**src/rtl/fir_stats_pkg.sv**
```systemverilog
`default_nettype none
// +----------------------------------------------------------------------------+
// | Module : fir_stats_pkg                                                     |
// | Desc   : Shared types, default widths and saturating adders for the        |
// |          approximate-vs-accurate error statistics engine.                  |
// | Rev    : 1.0  initial release                                              |
// +----------------------------------------------------------------------------+
package fir_stats_pkg;

    localparam int DEF_DATA_W = 32;
    localparam int DEF_ACC_W  = 64;
    localparam int DEF_SQ_W   = 96;
    localparam int DEF_CNT_W  = 32;
    // Working width of the saturating adders; must exceed every accumulator width.
    localparam int SAT_W      = 128;

    typedef enum logic [1:0] {
        IDLE  = 2'd0,
        RUN   = 2'd1,
        DRAIN = 2'd2,
        DONE  = 2'd3
    } state_t;

    typedef logic [SAT_W-1:0] sat_word_t;

    typedef struct packed {
        logic      sat;
        sat_word_t sum;
    } sat_res_t;

    // Operands arrive sign-extended to SAT_W; the result clamps to +/-(2^(w-1)-1).
    function automatic sat_res_t sat_add_s(input sat_word_t a, input sat_word_t b,
                                           input int unsigned w);
        sat_res_t                res;
        logic signed [SAT_W-1:0] sum;
        logic signed [SAT_W-1:0] lim;
        sum     = $signed(a) + $signed(b);
        lim     = $signed((sat_word_t'(1) << (w - 1)) - sat_word_t'(1));
        res.sat = 1'b0;
        res.sum = sat_word_t'(sum);
        if (sum > lim) begin
            res.sat = 1'b1;
            res.sum = sat_word_t'(lim);
        end else if (sum < -lim) begin
            res.sat = 1'b1;
            res.sum = sat_word_t'(-lim);
        end
        return res;
    endfunction

    // Operands arrive zero-extended to SAT_W; the result clamps to 2^w-1.
    function automatic sat_res_t sat_add_u(input sat_word_t a, input sat_word_t b,
                                           input int unsigned w);
        sat_res_t  res;
        sat_word_t sum;
        sat_word_t lim;
        sum     = a + b;
        lim     = (sat_word_t'(1) << w) - sat_word_t'(1);
        res.sat = 1'b0;
        res.sum = sum;
        if (sum > lim) begin
            res.sat = 1'b1;
            res.sum = lim;
        end
        return res;
    endfunction

endpackage
`default_nettype wire

```
**src/rtl/fir_err_acc_stage.sv**
```systemverilog
`default_nettype none
// +----------------------------------------------------------------------------+
// | Module : fir_err_acc_stage                                                 |
// | Desc   : Two-stage error datapath: S1 forms error and magnitudes, S2       |
// |          squares and accumulates with saturation and tracks peak error.   |
// | Rev    : 1.0  initial release                                              |
// +----------------------------------------------------------------------------+
module fir_err_acc_stage
    import fir_stats_pkg::*;
#(
    parameter int DATA_W = DEF_DATA_W,
    parameter int ACC_W  = DEF_ACC_W,
    parameter int SQ_W   = DEF_SQ_W,
    parameter int CNT_W  = DEF_CNT_W
) (
    input  logic              clk,
    input  logic              rst,
    input  logic              clr,
    input  logic              in_vld,
    input  logic [DATA_W-1:0] appr,
    input  logic [DATA_W-1:0] accu,
    output logic              s1_vld,
    output logic [CNT_W-1:0]  sample_cnt,
    output logic [ACC_W-1:0]  err_sum,
    output logic [SQ_W-1:0]   err_sq_sum,
    output logic [ACC_W-1:0]  abs_sum,
    output logic [DATA_W:0]   max_abs_err,
    output logic              ovf
);

    localparam int EW = DATA_W + 1;

    logic              s1_vld_q, s1_vld_d;
    logic [EW-1:0]     e_q, e_d;
    logic [EW-1:0]     abs_e_q, abs_e_d;
    logic [EW-1:0]     abs_accu_q, abs_accu_d;
    logic [CNT_W-1:0]  sample_cnt_q, sample_cnt_d;
    logic [ACC_W-1:0]  err_sum_q, err_sum_d;
    logic [SQ_W-1:0]   err_sq_sum_q, err_sq_sum_d;
    logic [ACC_W-1:0]  abs_sum_q, abs_sum_d;
    logic [EW-1:0]     max_abs_err_q, max_abs_err_d;
    logic              ovf_q, ovf_d;

    logic [EW-1:0]     w_appr_x, w_accu_x, w_e;
    logic [2*EW-1:0]   w_sq;
    sat_res_t          w_err_r, w_sq_r, w_abs_r;
    logic              w_unused_sat;

    // S1: one extra bit keeps appr-accu and |accu| exact for every input pair.
    always_comb begin
        w_appr_x   = {appr[DATA_W-1], appr};
        w_accu_x   = {accu[DATA_W-1], accu};
        w_e        = w_appr_x - w_accu_x;
        s1_vld_d   = in_vld & ~clr;
        e_d        = e_q;
        abs_e_d    = abs_e_q;
        abs_accu_d = abs_accu_q;
        if (in_vld) begin
            e_d        = w_e;
            abs_e_d    = w_e[EW-1] ? -w_e : w_e;
            abs_accu_d = w_accu_x[EW-1] ? -w_accu_x : w_accu_x;
        end
    end

    always_comb begin
        w_sq    = {{EW{1'b0}}, abs_e_q} * {{EW{1'b0}}, abs_e_q};
        w_err_r = sat_add_s({{(SAT_W-ACC_W){err_sum_q[ACC_W-1]}}, err_sum_q},
                            {{(SAT_W-EW){e_q[EW-1]}}, e_q}, ACC_W);
        w_sq_r  = sat_add_u(sat_word_t'(err_sq_sum_q), sat_word_t'(w_sq), SQ_W);
        w_abs_r = sat_add_u(sat_word_t'(abs_sum_q), sat_word_t'(abs_accu_q), ACC_W);
        w_unused_sat = ^{w_err_r.sum[SAT_W-1:ACC_W], w_sq_r.sum[SAT_W-1:SQ_W],
                         w_abs_r.sum[SAT_W-1:ACC_W]};

        sample_cnt_d  = sample_cnt_q;
        err_sum_d     = err_sum_q;
        err_sq_sum_d  = err_sq_sum_q;
        abs_sum_d     = abs_sum_q;
        max_abs_err_d = max_abs_err_q;
        ovf_d         = ovf_q;
        if (clr) begin
            sample_cnt_d  = '0;
            err_sum_d     = '0;
            err_sq_sum_d  = '0;
            abs_sum_d     = '0;
            max_abs_err_d = '0;
            ovf_d         = 1'b0;
        end else if (s1_vld_q) begin
            sample_cnt_d = sample_cnt_q + CNT_W'(1);
            err_sum_d    = w_err_r.sum[ACC_W-1:0];
            err_sq_sum_d = w_sq_r.sum[SQ_W-1:0];
            abs_sum_d    = w_abs_r.sum[ACC_W-1:0];
            if (abs_e_q > max_abs_err_q) begin
                max_abs_err_d = abs_e_q;
            end
            ovf_d = ovf_q | w_err_r.sat | w_sq_r.sat | w_abs_r.sat;
        end
    end

    always_ff @(posedge clk) begin
        if (rst) begin
            s1_vld_q      <= 1'b0;
            e_q           <= '0;
            abs_e_q       <= '0;
            abs_accu_q    <= '0;
            sample_cnt_q  <= '0;
            err_sum_q     <= '0;
            err_sq_sum_q  <= '0;
            abs_sum_q     <= '0;
            max_abs_err_q <= '0;
            ovf_q         <= 1'b0;
        end else begin
            s1_vld_q      <= s1_vld_d;
            e_q           <= e_d;
            abs_e_q       <= abs_e_d;
            abs_accu_q    <= abs_accu_d;
            sample_cnt_q  <= sample_cnt_d;
            err_sum_q     <= err_sum_d;
            err_sq_sum_q  <= err_sq_sum_d;
            abs_sum_q     <= abs_sum_d;
            max_abs_err_q <= max_abs_err_d;
            ovf_q         <= ovf_d;
        end
    end

    assign s1_vld      = s1_vld_q;
    assign sample_cnt  = sample_cnt_q;
    assign err_sum     = err_sum_q;
    assign err_sq_sum  = err_sq_sum_q;
    assign abs_sum     = abs_sum_q;
    assign max_abs_err = max_abs_err_q;
    assign ovf         = ovf_q;

endmodule
`default_nettype wire

```
**src/rtl/fir_err_stats.sv**
```systemverilog
`default_nettype none
// +----------------------------------------------------------------------------+
// | Module : fir_err_stats                                                     |
// | Desc   : Windowed error-statistics engine: control FSM, accept counter     |
// |          and valid/ready handshake around the accumulate datapath.        |
// | Rev    : 1.0  initial release                                              |
// +----------------------------------------------------------------------------+
module fir_err_stats
    import fir_stats_pkg::*;
#(
    parameter int DATA_W = DEF_DATA_W,
    parameter int ACC_W  = DEF_ACC_W,
    parameter int SQ_W   = DEF_SQ_W,
    parameter int CNT_W  = DEF_CNT_W
) (
    input  logic              clk,
    input  logic              rst,
    input  logic              start,
    input  logic [CNT_W-1:0]  num_samples,
    input  logic              in_valid,
    output logic              in_ready,
    input  logic [DATA_W-1:0] appr,
    input  logic [DATA_W-1:0] accu,
    output logic              busy,
    output logic              done,
    output logic [CNT_W-1:0]  sample_cnt,
    output logic [ACC_W-1:0]  err_sum,
    output logic [SQ_W-1:0]   err_sq_sum,
    output logic [ACC_W-1:0]  abs_sum,
    output logic [DATA_W:0]   max_abs_err,
    output logic              ovf
);

    state_t           state_q, state_d;
    logic [CNT_W-1:0] n_q, n_d;
    logic [CNT_W-1:0] acc_cnt_q, acc_cnt_d;
    logic             in_ready_q, in_ready_d;
    logic             busy_q, busy_d;
    logic             done_q, done_d;

    logic             w_accept;
    logic             w_clr;
    logic             w_s1_vld;
    logic [CNT_W-1:0] w_cnt_inc;

    always_comb begin
        w_accept  = in_valid & in_ready_q;
        w_clr     = (state_q == IDLE) & start;
        w_cnt_inc = acc_cnt_q + CNT_W'(1);
        state_d   = state_q;
        n_d       = n_q;
        acc_cnt_d = acc_cnt_q;
        case (state_q)
            IDLE: begin
                if (start) begin
                    n_d       = num_samples;
                    acc_cnt_d = '0;
                    state_d   = (num_samples == '0) ? DONE : RUN;
                end
            end
            RUN: begin
                if (w_accept) begin
                    acc_cnt_d = w_cnt_inc;
                    if (w_cnt_inc == n_q) begin
                        state_d = DRAIN;
                    end
                end
            end
            // S1 empty here means S2 has absorbed the final pair on this edge.
            DRAIN:   if (!w_s1_vld) state_d = DONE;
            DONE:    state_d = IDLE;
            default: state_d = IDLE;
        endcase
        in_ready_d = (state_d == RUN);
        busy_d     = (state_d != IDLE);
        done_d     = (state_d == DONE);
    end

    always_ff @(posedge clk) begin
        if (rst) begin
            state_q    <= IDLE;
            n_q        <= '0;
            acc_cnt_q  <= '0;
            in_ready_q <= 1'b0;
            busy_q     <= 1'b0;
            done_q     <= 1'b0;
        end else begin
            state_q    <= state_d;
            n_q        <= n_d;
            acc_cnt_q  <= acc_cnt_d;
            in_ready_q <= in_ready_d;
            busy_q     <= busy_d;
            done_q     <= done_d;
        end
    end

    fir_err_acc_stage #(
        .DATA_W (DATA_W),
        .ACC_W  (ACC_W),
        .SQ_W   (SQ_W),
        .CNT_W  (CNT_W)
    ) u_acc (
        .clk         (clk),
        .rst         (rst),
        .clr         (w_clr),
        .in_vld      (w_accept),
        .appr        (appr),
        .accu        (accu),
        .s1_vld      (w_s1_vld),
        .sample_cnt  (sample_cnt),
        .err_sum     (err_sum),
        .err_sq_sum  (err_sq_sum),
        .abs_sum     (abs_sum),
        .max_abs_err (max_abs_err),
        .ovf         (ovf)
    );

    assign in_ready = in_ready_q;
    assign busy     = busy_q;
    assign done     = done_q;

endmodule
`default_nettype wire

```
**config.mk**
```make
export PLATFORM = asap7
export DESIGN_NAME = fir_err_stats
export DESIGN_NICKNAME = d
export VERILOG_FILES = /design/src/rtl/fir_stats_pkg.sv /design/src/rtl/fir_err_acc_stage.sv /design/src/rtl/fir_err_stats.sv
export SDC_FILE = /design/constraint.sdc
export NUM_CORES = 2
export LEC_CHECK = 0
export BUFFER_PORTS_ARGS = -buffer_cell BUFx2_ASAP7_75t_R
export CORE_ASPECT_RATIO = 1.2
export CORE_UTILIZATION = 61
export CORNER = TC
export DETAILED_ROUTE_END_ITERATION = 7
export GPL_ROUTABILITY_DRIVEN = 1
export PLACE_DENSITY = 0.85
export SLEW_MARGIN = 20
export SYNTH_ARGS = -nofsm -noshare
export SYNTH_HDL_FRONTEND = slang
export SYNTH_SLANG_ARGS = --single-unit
```
**constraint.sdc**
```tcl
# times in ps, capacitances in fF
create_clock -name clk -period 2040 [get_ports clk]
set_input_delay 102 -clock clk [delete_from_list [all_inputs] [get_ports clk]]
set_output_delay 102 -clock clk [all_outputs]
set_load 10 [all_outputs]
```
==> results.json <==
{
  "r2r-end": "u_acc.err_sum[54]$_SDFFE_PP0P_",
  "ir_drop_v": 0.000863,
  "min_path_cells": 2,
  "hold_viol": 0,
  "synth_common_cells": "1,449 x INVx1, 701 x XNOR2x2, 671 x FAx1",
  "avgSynthCellArea_um2": 0.118,
  "power.switching_uw": 414,
  "drive_gt1_share_pct": 39.5,
  "die_w_um": 36.8,
  "reg2reg_slack_ps": 636,
  "final_nets": 8327,
  "cp-start-kind": "flip-flop",
  "r2r_cells": 38,
  "holdWs_ps": 22.7,
  "m2_usage_pct": 31.7,
  "critPathSlowestCell": "BUFx3",
  "globalRoute.totalOverflow": 0,
  "synth-warning-count": 1,
  "area_growth_pct": 3.15,
  "grt_max_degree": 100,
  "slew_violations": 0,
  "core_mm2": 0.00144,
  "wl_per_cell_um": 2.77,
  "final_util_pct": 63.2,
  "hpwl_um": 17600,
  "cp_common_cell": "AND5x1",
  "crit_path_end_kind": "flip-flop",
  "cts_resized": 0,
  "finalWirelength_um": 22000,
  "grt_pass1_vias": 61220,
  "slew_headroom_pct": 19.5,
  "detail_route.iter0.violations": 1735,
  "clock.fmax_mhz": 712,
  "grt_pass1_wl_um": 33000,
  "combPwrFrac_pct": 50.7,
  "htree_levels": 1,
  "cp.arrival_ps": 1494,
  "clockPowerShare_pct": 20.8,
  "fin_crit_ps": 1404,
  "synthTopCellsByArea": "FAx1 15%, DFFHQNx1 15%, XNOR2x2 13%",
  "grtUsageTotal_pct": 16.1,
  "synth_seq_cells": 455,
  "seq_area_frac_synth_pct": 15.0,
  "vias_per_cell": 8.14,
  "io_pins": 393,
  "p_int_uw": 603,
  "gp_congestion": 0.641,
  "cts_root_buf": "BUFx8",
  "min_period_over_period_pct": 68.8,
  "sw_frac_of_total_pct": 40.7,
  "placed_area_um2": 900,
  "drc": 0,
  "synthesis.area_um2": 884,
  "crit_path_max_fanout": 45,
  "async_flop_share_pct": 0,
  "drv_cap": 0,
  "rsz0062_at_grt": "no",
  "final.setup.tns_ps": 0,
  "die_area_mm2": 0.00161,
  "port_buffers": 391,
  "r2r-start": "u_acc.e_q[0]$_SDFFE_PP0P_",
  "p_per_area_mw_per_mm2": 1120,
  "cts.sinks": 455,
  "fin_worst_skew_ps": 20.1,
  "clkSlewWorstSetupHoldPaths_ps": 19,
  "max_stage_delay_ps": 72,
  "hp-start": "num_samples[21]",
  "cts_made_buffers": 26,
  "final_area_um2": 912,
  "insertedDiodeCount": 0,
  "synth_top_area_share_pct": 15.5,
  "postCtsHoldBufs": 0,
  "clk_latency_ps": 113,
  "min_to": "n_q[21]$_SDFFE_PP0P_",
  "worst_ep_required_time_ps": 2130,
  "rows": 154,
  "worst_pin_slew_ps": 258,
  "busiest_layer": "M3",
  "cts_tree": "built",
  "outcome": "completed",
  "seq_power_share_pct": 28.5,
  "finalSetupViolCount": 0,
  "grt.m3_usage_pct": 36.7,
  "die_h_um": 43.7,
  "use_m4_pct": 5.42,
  "antenna_left": 0,
  "synth.largest_area_cell": "FAx1",
  "ys_types": 44,
  "hp-class": "input port to flip-flop",
  "start_util_pct": 61.3,
  "cts_setup_buffers": 0,
  "worstSetupPathType": "flip-flop to flip-flop",
  "synth_most_common_cell": "INVx1",
  "syn-instance-count": 7476,
  "clk_path_buf_depth": 3,
  "synthFlopType": "DFFHQNx1",
  "vias": 64837,
  "p_leak_nw": 892,
  "drt_pass1_iterations": 7
}
-- placed cells by master (no fill, tap or decap), types with 13 or more instances in the layout --
master and count:
INVx1 1447, XNOR2x2 701, FAx1 671, NOR2x1 479, DFFHQNx1 432, BUFx2 392, OA211x2 352, MAJx2 321
OR2x2 320, NAND2x1 306, XOR2x2 278, AO21x1 254, OR3x1 245, AND2x2 232, OA21x2 198, AND3x1 158
AOI21x1 103, OR4x1 91, OAI21x1 86, BUFx3 50, AOI221x1 47, AO221x1 41, AO32x1 37, AND4x1 32
OR5x1 27, AND5x1 27, OA31x2 25, OA22x2 24, BUFx16f 23, AOI211x1 22, DFFHQNx2 21, AO22x1 16
AOI22x1 14, TIELOx1 13
-- cell families after synthesis --
group | after synthesis | share of synthesized area (%)
xor gates and xnor gates | 979 | 17.8
other | 2 | 0.00989
and+or+nand+nor | 1940 | 19.7
AOI/OAI and AO/OA | 1248 | 16.7
adders and majority gates | 992 | 20.2
buffers and inverters | 1860 | 10.6
DFF | 455 | 15.0
-- state kept, by name, summed over array words and instances (netlist names) --
| register | flops |
|---|---|
| done | 1 |
| u_acc.ovf | 1 |
| u_acc.abs_sum | 64 |
| state_q | 2 |
| u_acc.e_q | 33 |
| in_ready | 1 |
| n_q | 32 |
| u_acc.abs_accu_q | 32 |
| u_acc.err_sq_sum | 96 |
| u_acc.s1_vld | 1 |
| acc_cnt_q | 32 |
| u_acc.abs_e_q | 31 |
| u_acc.max_abs_err | 32 |
| u_acc.err_sum | 64 |
| u_acc.sample_cnt | 32 |
| busy | 1 |
-- power groups by stage --
stage	combinational [mW]	clock (mW)	sequential, mW
5_1_grt	0.533	0.219	0.290
4_1_cts	0.512	0.212	0.291
3_3_place_gp	0.506	0	0.300
6_report	0.516	0.212	0.290
2_1_floorplan	0.459	0	0.292
3_5_place_dp	0.511	0	0.300
-- stage by stage --
stage	worst slack, ps	power, mW	std cells
finish	636	1.02	7962
global route	603	1.04	7962
CTS	660	1.01	7962
detailed placement	664	0.811	7914
global placement	644	0.806	7910
floorplan	750	0.752	7491
-- layer usage --
metal	wire (um)	vias to the layer above	share of wire, %
M2	5930	36456	27
M3	11800	5141	54
M6	9	2	0.041
M5	948	10	4.3
M4	3330	657	15
M1	-	22571	-
M7	12	-	0.054
-- critical path: cells and delay by family, from the launching register on --
family	cells	cell delay, ps
AOI/OAI and AO/OA	15	451
and+or+nand+nor	12	430
adders and majority gates	7	231
buffers and inverters	4	198
DFF	1	56
-- final cells by class --
cell class | count | area, um2
clock buffers | 31 | 9.26
clock inverters | 17 | 2.64
fillers | 6956 | 531
inverters | 1450 | 63.5
multi-input cells | 5159 | 658
flip-flops and latches | 455 | 133
well taps | 386 | 11.3
tie cells | 17 | 0.744
repair buffers | 447 | 33.8
-- how the worst max path moves through the flow --
stage                                        start  cells past startpoint                           endpoint
floorplan            u_acc.abs_e_q[1]$_SDFFE_PP0P_                     34  u_acc.err_sq_sum[95]$_SDFFE_PP0P_
detailed placement       u_acc.e_q[0]$_SDFFE_PP0P_                     38     u_acc.err_sum[57]$_SDFFE_PP0P_
global placement         u_acc.e_q[0]$_SDFFE_PP0P_                     36     u_acc.err_sum[57]$_SDFFE_PP0P_
global route        u_acc.abs_e_q[24]$_SDFFE_PP0P_                     24  u_acc.err_sq_sum[82]$_SDFFE_PP0P_
CTS                      u_acc.e_q[0]$_SDFFE_PP0P_                     38     u_acc.err_sum[57]$_SDFFE_PP0P_
finish                   u_acc.e_q[0]$_SDFFE_PP0P_                     38     u_acc.err_sum[54]$_SDFFE_PP0P_
Note: power is estimated with default switching activity, not from simulation.
